--- src/rtl/led_string_rx.sv ---
// Single-wire LED string receiver: decodes the pulse-width NRZ stream on sdi
// into 24-bit pixel words, with per-frame pixel counts and timing errors.
module led_string_rx #(
  parameter int HIGH_THRESH    = 12,
  parameter int MIN_HIGH       = 4,
  parameter int MAX_HIGH       = 24,
  parameter int LATCH_LOW      = 1000,
  parameter int BITS_PER_PIXEL = 24,
  parameter int COUNT_WIDTH    = 9
) (
  input  logic                      clk,
  input  logic                      reset,
  input  logic                      sdi,
  output logic [BITS_PER_PIXEL-1:0] pixel_data,
  output logic                      pixel_valid,
  output logic [COUNT_WIDTH-1:0]    pixel_count,
  output logic                      frame_done,
  output logic [COUNT_WIDTH-1:0]    frame_pixels,
  output logic                      bit_err
);

  localparam int HW = $clog2(MAX_HIGH + 2);
  localparam int LW = $clog2(LATCH_LOW + 1);
  localparam int IW = $clog2(BITS_PER_PIXEL + 1);

  localparam logic [HW-1:0] H_MIN = HW'(MIN_HIGH);
  localparam logic [HW-1:0] H_MAX = HW'(MAX_HIGH);
  localparam logic [HW-1:0] H_SAT = HW'(MAX_HIGH + 1);
  localparam logic [HW-1:0] H_THR = HW'(HIGH_THRESH);
  localparam logic [LW-1:0] L_END = LW'(LATCH_LOW - 1);
  localparam logic [LW-1:0] L_MAX = LW'(LATCH_LOW);
  localparam logic [IW-1:0] I_LAST = IW'(BITS_PER_PIXEL - 1);

  typedef enum logic [1:0] {
    IDLE,
    HIGH,
    LOW
  } state_t;

  state_t state, state_nxt;

  logic                      s1, sdi_s, sdi_q;
  logic                      rise, fall;
  logic [HW-1:0]             hcnt;
  logic [LW-1:0]             lcnt;
  logic [IW-1:0]             bidx;
  logic [BITS_PER_PIXEL-1:0] shreg;
  logic                      bit_end, bad, good, bitv;
  logic                      word_done, latch;

  // Sync flops reset high so a line already high at release is no edge
  always_ff @(posedge clk) begin
    if (reset) begin
      s1    <= 1'b1;
      sdi_s <= 1'b1;
      sdi_q <= 1'b1;
    end else begin
      s1    <= sdi;
      sdi_s <= s1;
      sdi_q <= sdi_s;
    end
  end

  assign rise = sdi_s & ~sdi_q;
  assign fall = ~sdi_s & sdi_q;

  always_ff @(posedge clk) begin
    if (reset) state <= IDLE;
    else       state <= state_nxt;
  end

  always_comb begin
    state_nxt = state;
    unique case (state)
      IDLE: if (rise) state_nxt = HIGH;
      HIGH: if (fall) state_nxt = LOW;
      LOW: begin
        if (rise)       state_nxt = HIGH;
        else if (latch) state_nxt = IDLE;
      end
      default: state_nxt = IDLE;
    endcase
  end

  always_comb begin
    bit_end   = (state == HIGH) && fall;
    bad       = bit_end && ((hcnt < H_MIN) || (hcnt > H_MAX));
    good      = bit_end && !bad;
    bitv      = (hcnt >= H_THR);
    word_done = good && (bidx == I_LAST);
    latch     = (state == LOW) && !sdi_s && (lcnt == L_END);
  end

  always_ff @(posedge clk) begin
    if (reset) begin
      hcnt         <= '0;
      lcnt         <= '0;
      bidx         <= '0;
      shreg        <= '0;
      pixel_data   <= '0;
      pixel_valid  <= 1'b0;
      pixel_count  <= '0;
      frame_done   <= 1'b0;
      frame_pixels <= '0;
      bit_err      <= 1'b0;
    end else begin
      pixel_valid <= 1'b0;
      frame_done  <= 1'b0;
      bit_err     <= 1'b0;

      if (rise)
        hcnt <= HW'(1);
      else if (state == HIGH && sdi_s && hcnt != H_SAT)
        hcnt <= hcnt + 1'b1;

      if (fall)
        lcnt <= LW'(1);
      else if (state == LOW && !sdi_s && lcnt != L_MAX)
        lcnt <= lcnt + 1'b1;

      if (frame_done) pixel_count <= '0;

      if (bad) begin
        bit_err <= 1'b1;
        shreg   <= '0;
        bidx    <= '0;
      end else if (good) begin
        shreg <= {shreg[BITS_PER_PIXEL-2:0], bitv};
        if (word_done) begin
          pixel_data  <= {shreg[BITS_PER_PIXEL-2:0], bitv};
          pixel_valid <= 1'b1;
          bidx        <= '0;
          if (pixel_count != '1) pixel_count <= pixel_count + 1'b1;
        end else begin
          bidx <= bidx + 1'b1;
        end
      end

      // Latch gap: drop any partial pixel, report a non-empty frame
      if (latch) begin
        if (bidx != '0) begin
          bit_err <= 1'b1;
          bidx    <= '0;
          shreg   <= '0;
        end
        if (pixel_count != '0) begin
          frame_done   <= 1'b1;
          frame_pixels <= pixel_count;
        end
      end
    end
  end

endmodule

--- config.mk ---
export PLATFORM = ihp-sg13g2
export DESIGN_NAME = led_string_rx
export DESIGN_NICKNAME = d
export VERILOG_FILES = /design/src/rtl/led_string_rx.sv
export SDC_FILE = /design/constraint.sdc
export NUM_CORES = 1
export LEC_CHECK = 0
export ABC_AREA = 1
export BUFFER_PORTS_ARGS = -buffer_cell sg13g2_buf_1
export CAP_MARGIN = 20
export CORE_ASPECT_RATIO = 0.75
export CORE_MARGIN = 24
export CORE_UTILIZATION = 58
export DETAILED_ROUTE_END_ITERATION = 10
export HOLD_SLACK_MARGIN = 0.12
export PLACE_DENSITY = 0.88
export SYNTH_ARGS = -nofsm -noshare
export SYNTH_HDL_FRONTEND = slang
export SYNTH_SLANG_ARGS = --single-unit
--- constraint.sdc ---
create_clock -name clk -period 1.5 [get_ports clk]
set_input_delay 0.075 -clock clk [delete_from_list [all_inputs] [get_ports clk]]
set_output_delay 0.075 -clock clk [all_outputs]
set_load 0.02 [all_outputs]
## After elaboration in Yosys (flattened, before gate mapping)

Index checks and enable logic that the tools add are counted.

| cells by class | value |
|---|---|
| add/subtract/negate cells | 4 |
| magnitude comparators | 3 |
| eq/ne operators | 10 |
| mux-type cells | 28 |
| bitwise logic cells | 7 |
| reductions and logical operators | 24 |

Operators with widths:

| kind | count |
|---|---|
| two-way mux 24 bit | 4 |
| two-way mux 9 bit | 5 |
| two-way mux 5 bit | 5 |
| adder 10 x 1 -> 10 bit (second input constant) | 1 |
| adder 5 x 1 -> 5 bit (second input constant) | 2 |
| == test 10 bit (second input constant) | 1 |
| inequality test 10 bit (second input constant) | 1 |
| adder 9 x 1 -> 9 bit (second input constant) | 1 |
| logical AND 1 bit | 9 |
| two-way mux 1 bit | 9 |
| inequality test 9 bit (second input constant) | 1 |
| nonzero test 9 bit | 1 |
| two-way mux 2 bit | 4 |
| one-hot mux 2 bit (3 select lines) | 1 |
| AND reduction 3 bit | 2 |
| OR reduction 2 bit | 3 |
| == test 5 bit (second input constant) | 1 |
| >= comparator 5 x 4 -> 1 bit (second input constant) | 1 |
| greater-than comparator 5 bit (second input constant) | 1 |
| < comparator 5 x 3 -> 1 bit (second input constant) | 1 |
| inequality test 5 bit (second input constant) | 1 |
| NOT 1 bit | 5 |
| nonzero test 5 bit | 1 |
| inequality test 2 bit (second input constant) | 2 |
| other kinds (10) | 13 |

| storage, ports and cells | value |
|---|---|
| bits in registers | 94 |
| logic and storage cells | 92 |

## Depth between registers and ports, before layout

Gate-level depths: netlist of run 1.

| logic depth | value |
|---|---|
| depth in word-level cells | 12 |
| mapped depth | 11 |

## Least setup slack after synthesis of run 1

No wires, ideal clock.

| timing path | value |
|---|---|
| kind | register to register |
| start | reg sdi_q |
| end | reg pixel_data[18] |
| arrival | 1.039 ns |
| path slack | 0.335 ns |
| stages on the path, launching flop included | 11 |
| buffers on the path | 2 |
| period minus slack after synthesis | 1.165 ns |
| path through | dfrbpq_1 > inv_1 > nor2_2 > nand2_2 > nor3_2 > nand3_1 > nor3_2 > buf_8 > buf_8 > nand2_1 > a21oi_1 |

| on the way | value |
|---|---|
| cells in the longest elaborated chain, start to end | 7 |
| elaborated cells between the ends (all ways) | 8 |
| classes of those cells | 2 x bitwise; 6 x reduce/logical |

RTL lines:

| item | RTL line | RTL |
|---|---|---|
| start, declared | 42 | `logic s1, sdi_s, sdi_q;` |
| start signal, assigned | 60 | `sdi_q <= sdi_s;` |
| bitwise AND 1 bit (*) | 65 | `assign fall = ~sdi_s & sdi_q;` |
| logical AND 1 bit (*) | 86 | `bit_end = (state == HIGH) && fall;` |
| logical AND 1 bit | 87 | `bad = bit_end && ((hcnt < H_MIN) \|\| (hcnt > H_MAX));` |
| logical NOT 1 bit | 88 | `good = bit_end && !bad;` |
| logical AND 1 bit | 88 |  |
| logical AND 1 bit | 90 | `word_done = good && (bidx == I_LAST);` |
| AND reduction 3 bit (no source line) (*) | -- |  |
| end signal, assigned | 130 | `pixel_data <= {shreg[BITS_PER_PIXEL-2:0], bitv};` |
| end, declared | 14 | `output logic [BITS_PER_PIXEL-1:0] pixel_data,` |

Mark *: on every way between the ends. The rest lies on a longest branch, timed or not.
A chain may end at the register's enable or synchronous reset.

## Final worst setup path of run 1

| timing path | value |
|---|---|
| start | reg state[1] |
| end | reg pixel_data[1] |

| on the way | value |
|---|---|
| cells in the longest elaborated chain, start to end | 7 |
| elaborated cells between the ends (all ways) | 8 |
| classes of those cells | 1 x eq/ne; 1 x bitwise; 6 x reduce/logical |

RTL lines:

| item | RTL line | RTL |
|---|---|---|
| start, declared | 40 | `state_t state, state_nxt;` |
| start signal, assigned | 69 | `else state <= state_nxt;` |
| == test 2 x 1 -> 1 bit (*) | 86 |  |
| logical AND 1 bit (*) | 86 |  |
| logical AND 1 bit | 87 |  |
| logical NOT 1 bit | 88 |  |
| logical AND 1 bit | 88 |  |
| logical AND 1 bit | 90 |  |
| AND reduction 3 bit (no source line) (*) | -- |  |

Marks and branches as above.

==> results.md, run 1 <==
- WHS: 277 ps
- Worst R2R Path Depth: 11
- Metal4 global-route usage: 0.0997%
- Origin of the worst setup path: state[1]
- CTS Sinks: 93
- Routed wire length: 14500 µm
- Kind of critical path: register to register
- Fin crit period: 1410 ps
- CTS root buffer: buf_4
- Source of the worst hold timing path: s1
- CP arrival: 1610 ps
- Final core utilization: 72.2%
- DIE WIDTH: 185 µm
- N_diodes: 0
- Worst-Skew Late Latency: 330 ps
- Longest Clk Path Bufs: 2
- Area of the mapped netlist: 8130 µm²
- Worst hold path cell count: 1
- #FFs+latches synth: 93
- Clock slew at the register clock pins of the worst setup and hold paths: 40 ps
- Fmax: 711 MHz
- Slowest stage delay, CP: 200 ps
- Most frequent cells in the layout: 143 x nand2_1, 93 x dfrbpq_1, 93 x tiehi
- Max VDD drop: 0.0198 V
- Chip Height: 151 µm
- Critical Path Slowest Stage Cell: dfrbpq_1
- Top Ports: 48
- Max-cap violations: 0
- Cell count after synthesis: 526
- Tot Pwr: 4860 µW
- Worst setup EP type: register
- Dpl cells: 675
- Drt via density: 5.47
- Critical path data required time: 1710 ps
- Clock Skew: 4.54 ps
- Slew Viols, Final: 0
- First-pass GRT wire length: 23300 µm
- TritonCTS Buffers: 17
- Average size of a mapped cell: 15.4 µm²
- Cell variety after synth: 26
- Antenna violations before repair: 0
- Metal3 global-route usage: 11.1%
- GR Util Metal2: 18.5%
- Max FO, Critical Path: 8
- P&R area growth vs syn: 19.0%
- Static leakage: 0.284 µW
- Worst r2r src: state[1]
- Grt total ovfl: 0
- DRT Pass-1 Iters: 4
- Post-DP HPWL: 11200 µm
- Post-Place Cell Area: 9110 µm²
- Hold Path End: sdi_s
- Final-report hold violation count: 0
- Pwr dens: 503 nW/µm²
- CTS tree: done
- Violated checks: fanout limit
- Tot GR Track Use: 7.20%
- Post-Layout Cell Count: 704
- Final Setup Violations: 0
- Area of the die: 27800 µm²
- Largest net degree at the start of global routing: 17
- Final instance area: 9670 µm²
- Yosys warns: 1
- Post-DR wirelength/cell: 20.6 µm
- Initial DRC count: 224
- Sequence of cells on the critical path: inv_1, nand2_1, nor2_2, nand2b_1, nor2_2, nor3_2, nand3_1, buf_1, buf_2, nand2_1, a21oi_1
- Vias in the first global route: 3879
- Status: finished with violations
- Commonest non-fill, non-tap cell in the layout: nand2_1
- H-tree Lvls: 4
- Row Count: 26
- Final-stage net count: 706
- GR peak layer: Metal2
- Initial Util: 60.7%
- Sequential-to-total area share from yosys stat: 56.1%
- FF-to-FF End: pixel_data[1]
- Period utilization: 93.7%
- ANT nets after route: 0
- Max-fanout violation count: 1
- Nature of the critical path startpoint: register
- Vias: 3851
- Count of input and output buffers: 47
- Worst reg2reg setup slack: 90 ps
- DRC: 0
- Share of post-route cells with drive strength above 1: 6.39%
- TAP cells: 0
- HP Class: register to register
- Tightest Pin Transition: 312 ps
- Final GP Congestion: 0.510
- Total core area: 13400 µm²
- RSZ-0062 raised after global routing: yes
- Relative max-transition margin: 87.6%
## where the power goes
group,switching [µW],internal (µW)
clock network,599,810
registers,4.20,3350
logic,74.5,20.8
## worst max-delay path: cells and delay by family, from the launching register on
| kind | cells | cell delay (ps) |
|---|---|---|
| AO/OA/AOI/OAI | 1 | 70 |
| AND/OR/NAND/NOR | 7 | 640 |
| buffers and inverters | 3 | 370 |
| flip-flops | 1 | 200 |
## kinds of logic after synthesis
group	count (synthesis)	share of synthesized area [%]
compound gates	93	10.4
flops	93	56.1
buf+inv	71	6.68
simple gates	262	25.7
xor+xnor	6	1.07
other cells	1	0.0893
## layer usage
metal	wire, µm	share of wire (%)
Metal2	7720	53
Metal5	21	0.14
Metal3	6130	42
Metal4	649	4.5
## worst max path at each step
stage                                end  slack (ps)  depth (start not counted)
final                      pixel_data[1]          90                         11
after global routing       pixel_data[1]         -30                         11
after CTS                 pixel_count[2]           9                          9
after detailed placement  pixel_count[2]          50                          9
after global placement    pixel_count[2]         140                          9
after floorplan           pixel_data[18]         330                         10
## cells in the mapped netlist, drive strengths merged
master | instances | share of area [%]
nand2 | 146 | 13
dfrbpq | 93 | 56
a21oi | 72 | 8.0
nor2 | 57 | 5.3
inv | 48 | 3.3
nor3 | 26 | 3.3
buf | 23 | 3.4
o21ai | 20 | 2.2
nand3 | 11 | 1.2
nor2b | 8 | 0.98
xnor2 | 6 | 1.1
nand2b | 5 | 0.56
nand4 | 4 | 0.54
and2 | 2 | 0.22
nor4 | 2 | 0.27
a221oi | 1 | 0.18
and3 | 1 | 0.16
tiehi | 1 | 0.089
## layout make-up
cell class	count	area [µm²]
Sequential cell	93	4560
Fill cell	594	3730
Multi-Input combinational cell	361	3030
Timing Repair Buffer	89	737
Tie cell	93	675
Clock buffer	17	392
Inverter	48	265
Clock inverter	3	16.3
## sequential cells by signal (all words and copies together), names as in the netlist
signal	count
bidx	5
bit_err	1
frame_done	1
frame_pixels	9
hcnt	5
lcnt	10
pixel_count	9
pixel_data	24
pixel_valid	1
s1	1
sdi_q	1
sdi_s	1
shreg	23
state	2
## timing repair
action	in CTS	in global routing
setup buffers	0	7
resized for setup	0	11
endpoints found under the hold margin	3	0
hold buffers	2	0
setup endpoints to repair	0	45
## through the flow
step	TNS [ps]	setup WS [ps]
floorplan	0	335
global placement	0	144
detailed placement	0	48.6
CTS	0	9.23
global route	-68.6	-35.0
finish	0	94.4
(Power assumes the default switching activity.)
==> run 2, diff against run 1 <==
--- a/config.mk
+++ b/config.mk
@@ -13,7 +13,7 @@
 export CORE_UTILIZATION = 58
 export DETAILED_ROUTE_END_ITERATION = 10
 export HOLD_SLACK_MARGIN = 0.12
-export PLACE_DENSITY = 0.88
+export PLACE_DENSITY = 0.83
 export SYNTH_ARGS = -nofsm -noshare
 export SYNTH_HDL_FRONTEND = slang
 export SYNTH_SLANG_ARGS = --single-unit
==> results.md, run 2 (synthesized netlist as in run 1, its figures left out) <==
- Flip-flop count of the largest register after layout: 24
- Pwr dens: 503 nW/µm²
- Post-DR wirelength/cell: 20.8 µm
- Initial DRC count: 250
- Final Setup Violations: 0
- Top Ports: 48
- Switching Share: 13.9%
- Relative max-transition margin: 88.0%
- TritonCTS Buffers: 17
- CTS root buffer: buf_4
- Largest registers: pixel_data x24, shreg x23, lcnt x10
- Routed Metal3 length: 6370 µm
- P&R area growth vs syn: 19.0%
- Most frequent cells in the layout: 142 x nand2_1, 93 x dfrbpq_1, 93 x tiehi
- Kind of critical path: register to register
- Drt via density: 5.45
- Wire length on Metal2: 7730 µm
- Combinational fraction of design power: 2.0%
- Critical path data required time: 1710 ps
- DIE WIDTH: 185 µm
- NetSw: 678 µW
- Post-Layout Cell Count: 709
- H-tree Lvls: 4
- Slew Viols, Final: 0
- Final GP Congestion: 0.514
- First-pass GRT wire length: 23900 µm
- Commonest non-fill, non-tap cell in the layout: nand2_1
- Worst setup EP type: register
- Vias in the first global route: 3873
- Final instance area: 9670 µm²
- Metal4 wire len: 586 µm
- Top reg by flops: pixel_data
- Static leakage: 0.271 µW
- Final-report hold violation count: 0
- Max-cap violations: 0
- CP most frequent cell: nand2_1
- Post-Place Cell Area: 9120 µm²
- Period utilization: 94.6%
- TAP cells: 0
- Max VDD drop: 0.00901 V
- CTS tree: done
- Pint: 4180 µW
- Worst-Skew Late Latency: 330 ps
- Part of the power in registers: 69.1%
- Top cell family by delay on the critical path: simple AND/OR/NAND/NOR gates
- Crit path depth: 11
- DRC: 0
- ANT nets after route: 0
- Worst hold path cell count: 1
- DRT Pass-1 Iters: 4
- Tightest Pin Transition: 302 ps
- Clock slew at the register clock pins of the worst setup and hold paths: 40 ps
- Setup TNS: 0 ps
- Critical Path Slowest Stage Cell: dfrbpq_1
- Clk pwr share: 29.0%
- Count of input and output buffers: 47
- Largest net degree at the start of global routing: 17
- Routed wire length: 14700 µm
- Total core area: 13400 µm²
- Max FO, Critical Path: 7
- Sequence of cells on the critical path: inv_1, nand2_1, nor2_2, nand3_1, nor3_2, nand3_1, buf_2, buf_1, nand2_1, nand2_1, nor2_1
- Max-fanout violation count: 1
- Violated checks: fanout limit
- CTS Sinks: 93
- Row Count: 26
- CP arrival: 1630 ps
- HP Class: register to register
- Share of post-route cells with drive strength above 1: 6.77%
- Longest Clk Path Bufs: 2
- Status: finished with violations
- N_diodes: 0
- Chip Height: 151 µm
- Area of the die: 27800 µm²
- Dpl cells: 678
- WHS: 274 ps
- Tot GR Track Use: 7.41%
- Grt total ovfl: 0
- Fmax: 705 MHz
- Fillers: 633
- Nature of the critical path startpoint: register
- Worst R2R Path Depth: 11
- Antenna violations before repair: 0
- Fin crit period: 1420 ps
- Initial Util: 60.7%
- Post-DP HPWL: 11200 µm
- WP buf/inv: 3
- Final-stage net count: 711
- Slowest stage delay, CP: 200 ps
- Clock Skew: 2.85 ps
- Vias: 3867
- RSZ-0062 raised after global routing: yes
run 2: worst reg2reg max path: cells and delay by family, from the launching register on:
family        cells  stage delay (ps)
buf+inv           3              330
flops             1              200
simple gates      8              790
run 2: final timing paths:
path / startpoint / end / slack (ps)
max: sdi_s / pixel_count[4] / 80
min: s1 / sdi_s / 270
max reg2reg: sdi_s / pixel_count[4] / 80
min reg2reg: s1 / sdi_s / 270
run 2: power by group through the flow:
stage / clock, µW / combinational, µW / sequential [µW]
5_1_grt: 1530 / 111 / 3360
3_3_place_gp: 0 / 82.7 / 3390
4_1_cts: 1440 / 88.8 / 3360
2_1_floorplan: 0 / 70.5 / 3390
3_5_place_dp: 0 / 85.1 / 3400
6_report: 1410 / 95.1 / 3360
run 2: layout make-up:
class / instances / area [µm²] / area share (%)
Tie cell: 93 / 675 / 6.98
Clock buffer: 17 / 392 / 4.05
Sequential cell: 93 / 4560 / 47.1
Inverter: 48 / 267 / 2.76
Clock inverter: 3 / 16.3 / 0.169
Multi-Input combinational cell: 361 / 3040 / 31.4
Timing Repair Buffer: 94 / 733 / 7.58
run 2: repair_timing:
action / in CTS / in global routing
endpoints found under the setup margin: 1 / 61
hold buffers: 2 / 0
resized for setup: 0 / 13
pin swaps: 1 / 5
hold endpoints to repair: 7 / 0
setup buffers: 3 / 7
run 2: layer usage:
metal | track usage (%) | part of all wire (%) | vias to the layer above
Metal5 | 0 | 0.31 | -
Metal3 | 11.5 | 43 | 121
Metal4 | 0 | 4.0 | 5
Metal2 | 19.0 | 52 | 1712
Metal1 | - | - | 2029
run 2: stage by stage:
stage | setup slack [ps] | util [%] | total power, µW
finish | 81.1 | 72.2 | 4860
CTS | 20.8 | 71.6 | 4890
global placement | 119 | 68.1 | 3480
global route | -47.7 | 72.2 | 5000
floorplan | 335 | - | 3460
detailed placement | 28.3 | 68.1 | 3480
==> run 3, diff against run 2 <==
--- a/config.mk
+++ b/config.mk
@@ -10,10 +10,11 @@
 export CAP_MARGIN = 20
 export CORE_ASPECT_RATIO = 0.75
 export CORE_MARGIN = 24
-export CORE_UTILIZATION = 58
+export CORE_UTILIZATION = 50
+export CTS_CLUSTER_DIAMETER = 80
 export DETAILED_ROUTE_END_ITERATION = 10
 export HOLD_SLACK_MARGIN = 0.12
-export PLACE_DENSITY = 0.83
+export PLACE_DENSITY = 0.73
 export SYNTH_ARGS = -nofsm -noshare
 export SYNTH_HDL_FRONTEND = slang
 export SYNTH_SLANG_ARGS = --single-unit
==> results.md, run 3 (synthesized netlist as in run 1, its figures left out) <==
- Status: finished with violations
- Violated checks: fanout limit
- DIE WIDTH: 195 µm
- Fin crit period: 1400 ps
- Max-cap violations: 0
- TAP cells: 0
- N_diodes: 0
- Row Count: 28
- Drt via density: 5.22
- Area of the die: 30900 µm²
- CTS tree: done
- Relative max-transition margin: 90.8%
- Initial Util: 52.3%
- Final GP Congestion: 0.507
- HP Class: register to register
- Fmax: 715 MHz
- Commonest non-fill, non-tap cell in the layout: nand2_1
- Final Setup Violations: 0
- DRT Pass-1 Iters: 4
- Top cell family by delay on the critical path: simple AND/OR/NAND/NOR gates
- Setup TNS: 0 ps
- Longest Clk Path Bufs: 2
- Static leakage: 0.391 µW
- P&R area growth vs syn: 22.7%
- Slew Viols, Final: 0
- Max FO, Critical Path: 8
- Worst-Skew Late Latency: 300 ps
- Count of input and output buffers: 47
- Largest registers: pixel_data x24, shreg x23, lcnt x10
- Tot GR Track Use: 6.26%
- First-pass GRT wire length: 23000 µm
- Max-fanout violation count: 1
- WHS: 263 ps
- Post-DR wirelength/cell: 19.9 µm
- Vias: 3669
- Post-Place Cell Area: 9130 µm²
- WP buf/inv: 3
- Grt total ovfl: 0
- Post-DP HPWL: 10600 µm
- Nature of the critical path startpoint: register
- Routed wire length: 14000 µm
- Critical path data required time: 1660 ps
- Chip Height: 158 µm
- Share of post-route cells with drive strength above 1: 6.26%
- Tightest Pin Transition: 229 ps
- Top reg by flops: pixel_data
- Sequence of cells on the critical path: inv_1, nor2_1, nand2_2, nor3_2, nand3_1, nor3_2, buf_2, buf_2, nand2_1, a21oi_1
- H-tree Lvls: 4
- Most frequent cells in the layout: 143 x nand2_1, 93 x dfrbpq_1, 93 x tiehi
- DRC: 0
- Total core area: 15500 µm²
- Clock Skew: 14.8 ps
- Clock slew at the register clock pins of the worst setup and hold paths: 30 ps
- Critical Path Slowest Stage Cell: dfrbpq_1
- Fillers: 808
- Kind of critical path: register to register
- Largest net degree at the start of global routing: 17
- Final instance area: 9970 µm²
- Flip-flop count of the largest register after layout: 24
- TritonCTS Buffers: 17
- CP arrival: 1560 ps
- Slowest stage delay, CP: 210 ps
- Initial DRC count: 183
- ANT nets after route: 0
- Worst setup EP type: register
- Final-report hold violation count: 0
- CTS root buffer: buf_8
- Vias in the first global route: 3759
- Max VDD drop: 0.0193 V
- Antenna violations before repair: 0
- CTS Sinks: 93
- Pwr dens: 581 nW/µm²
- Final-stage net count: 705
- Period utilization: 93.3%
- Top Ports: 48
[run 3: cell types whose count changed in the layout (fill, tap and decap cells not counted)]
cell,delta
nand2_1,+1
buf_2,-1
nor3_1,-1
buf_8,-15
buf_4,-3
nand2_2,-1
inv_2,-1
buf_1,-3
nor3_2,+1
buf_16,+16
inv_1,+1
[run 3: timing repair]
item / CTS / global route
gates resized for setup: 0 / 7
endpoints found under the setup margin: 1 / 44
hold buffers: 2 / 0
setup buffers: 0 / 3
hold endpoints to repair: 6 / 0
pin swaps: 1 / 1
cloned: 0 / 0
[run 3: power by group]
part,total [µW],internal (µW),switching (µW)
Combinational,91.6,20.2,71.3
Sequential,3360,3360,4.01
Clock,2340,1600,736
Total,5790,4980,811
[run 3: routing by layer]
metal / up-vias / wire (µm) / global-route usage [%]
Metal5: - / 0 / 0
Metal4: 0 / 255 / 0
Metal3: 54 / 6210 / 10.3
Metal2: 1592 / 7500 / 15.3
Metal1: 2023 / - / -
[run 3: worst paths after layout]
check,endpoint,from,depth (start not counted),slack [ps]
hold / removal,sdi_s,s1,1,260
setup / recovery,pixel_data[15],state[0],10,100
hold reg to reg,sdi_s,s1,1,260
setup reg to reg,pixel_data[15],state[0],10,100
[run 3: layout make-up]
class                      count  area [µm²]  area share, %
clock buffer                  17         749           7.51
clock inverter                 3        16.3          0.164
inverter                      48         265           2.66
multi-input combinational    361        3040           30.5
sequential                    93        4560           45.7
tie                           93         675           6.77
timing repair buffer          88         673           6.75
[run 3: metrics by stage]
| step | instances | setup slack [ps] | util, % | total power, µW |
|---|---|---|---|---|
| after CTS | 700 | 5.61 | 63.9 | 5840 |
| after global routing | 703 | -18.9 | 64.2 | 5940 |
| after floorplan | 618 | 335 | - | 3460 |
| final | 703 | 100 | 64.2 | 5790 |
| after global placement | 678 | 108 | 58.7 | 3480 |
| after detailed placement | 678 | 27.8 | 58.7 | 3480 |
[run 3: worst register-to-register path, stage delays in order (launching register included)]
cell	delay [ps]
dfrbpq_1	210
inv_1	60
nor2_1	80
nand2_2	130
nor3_2	110
nand3_1	140
nor3_2	110
buf_2	150
buf_2	140
nand2_1	60
a21oi_1	90
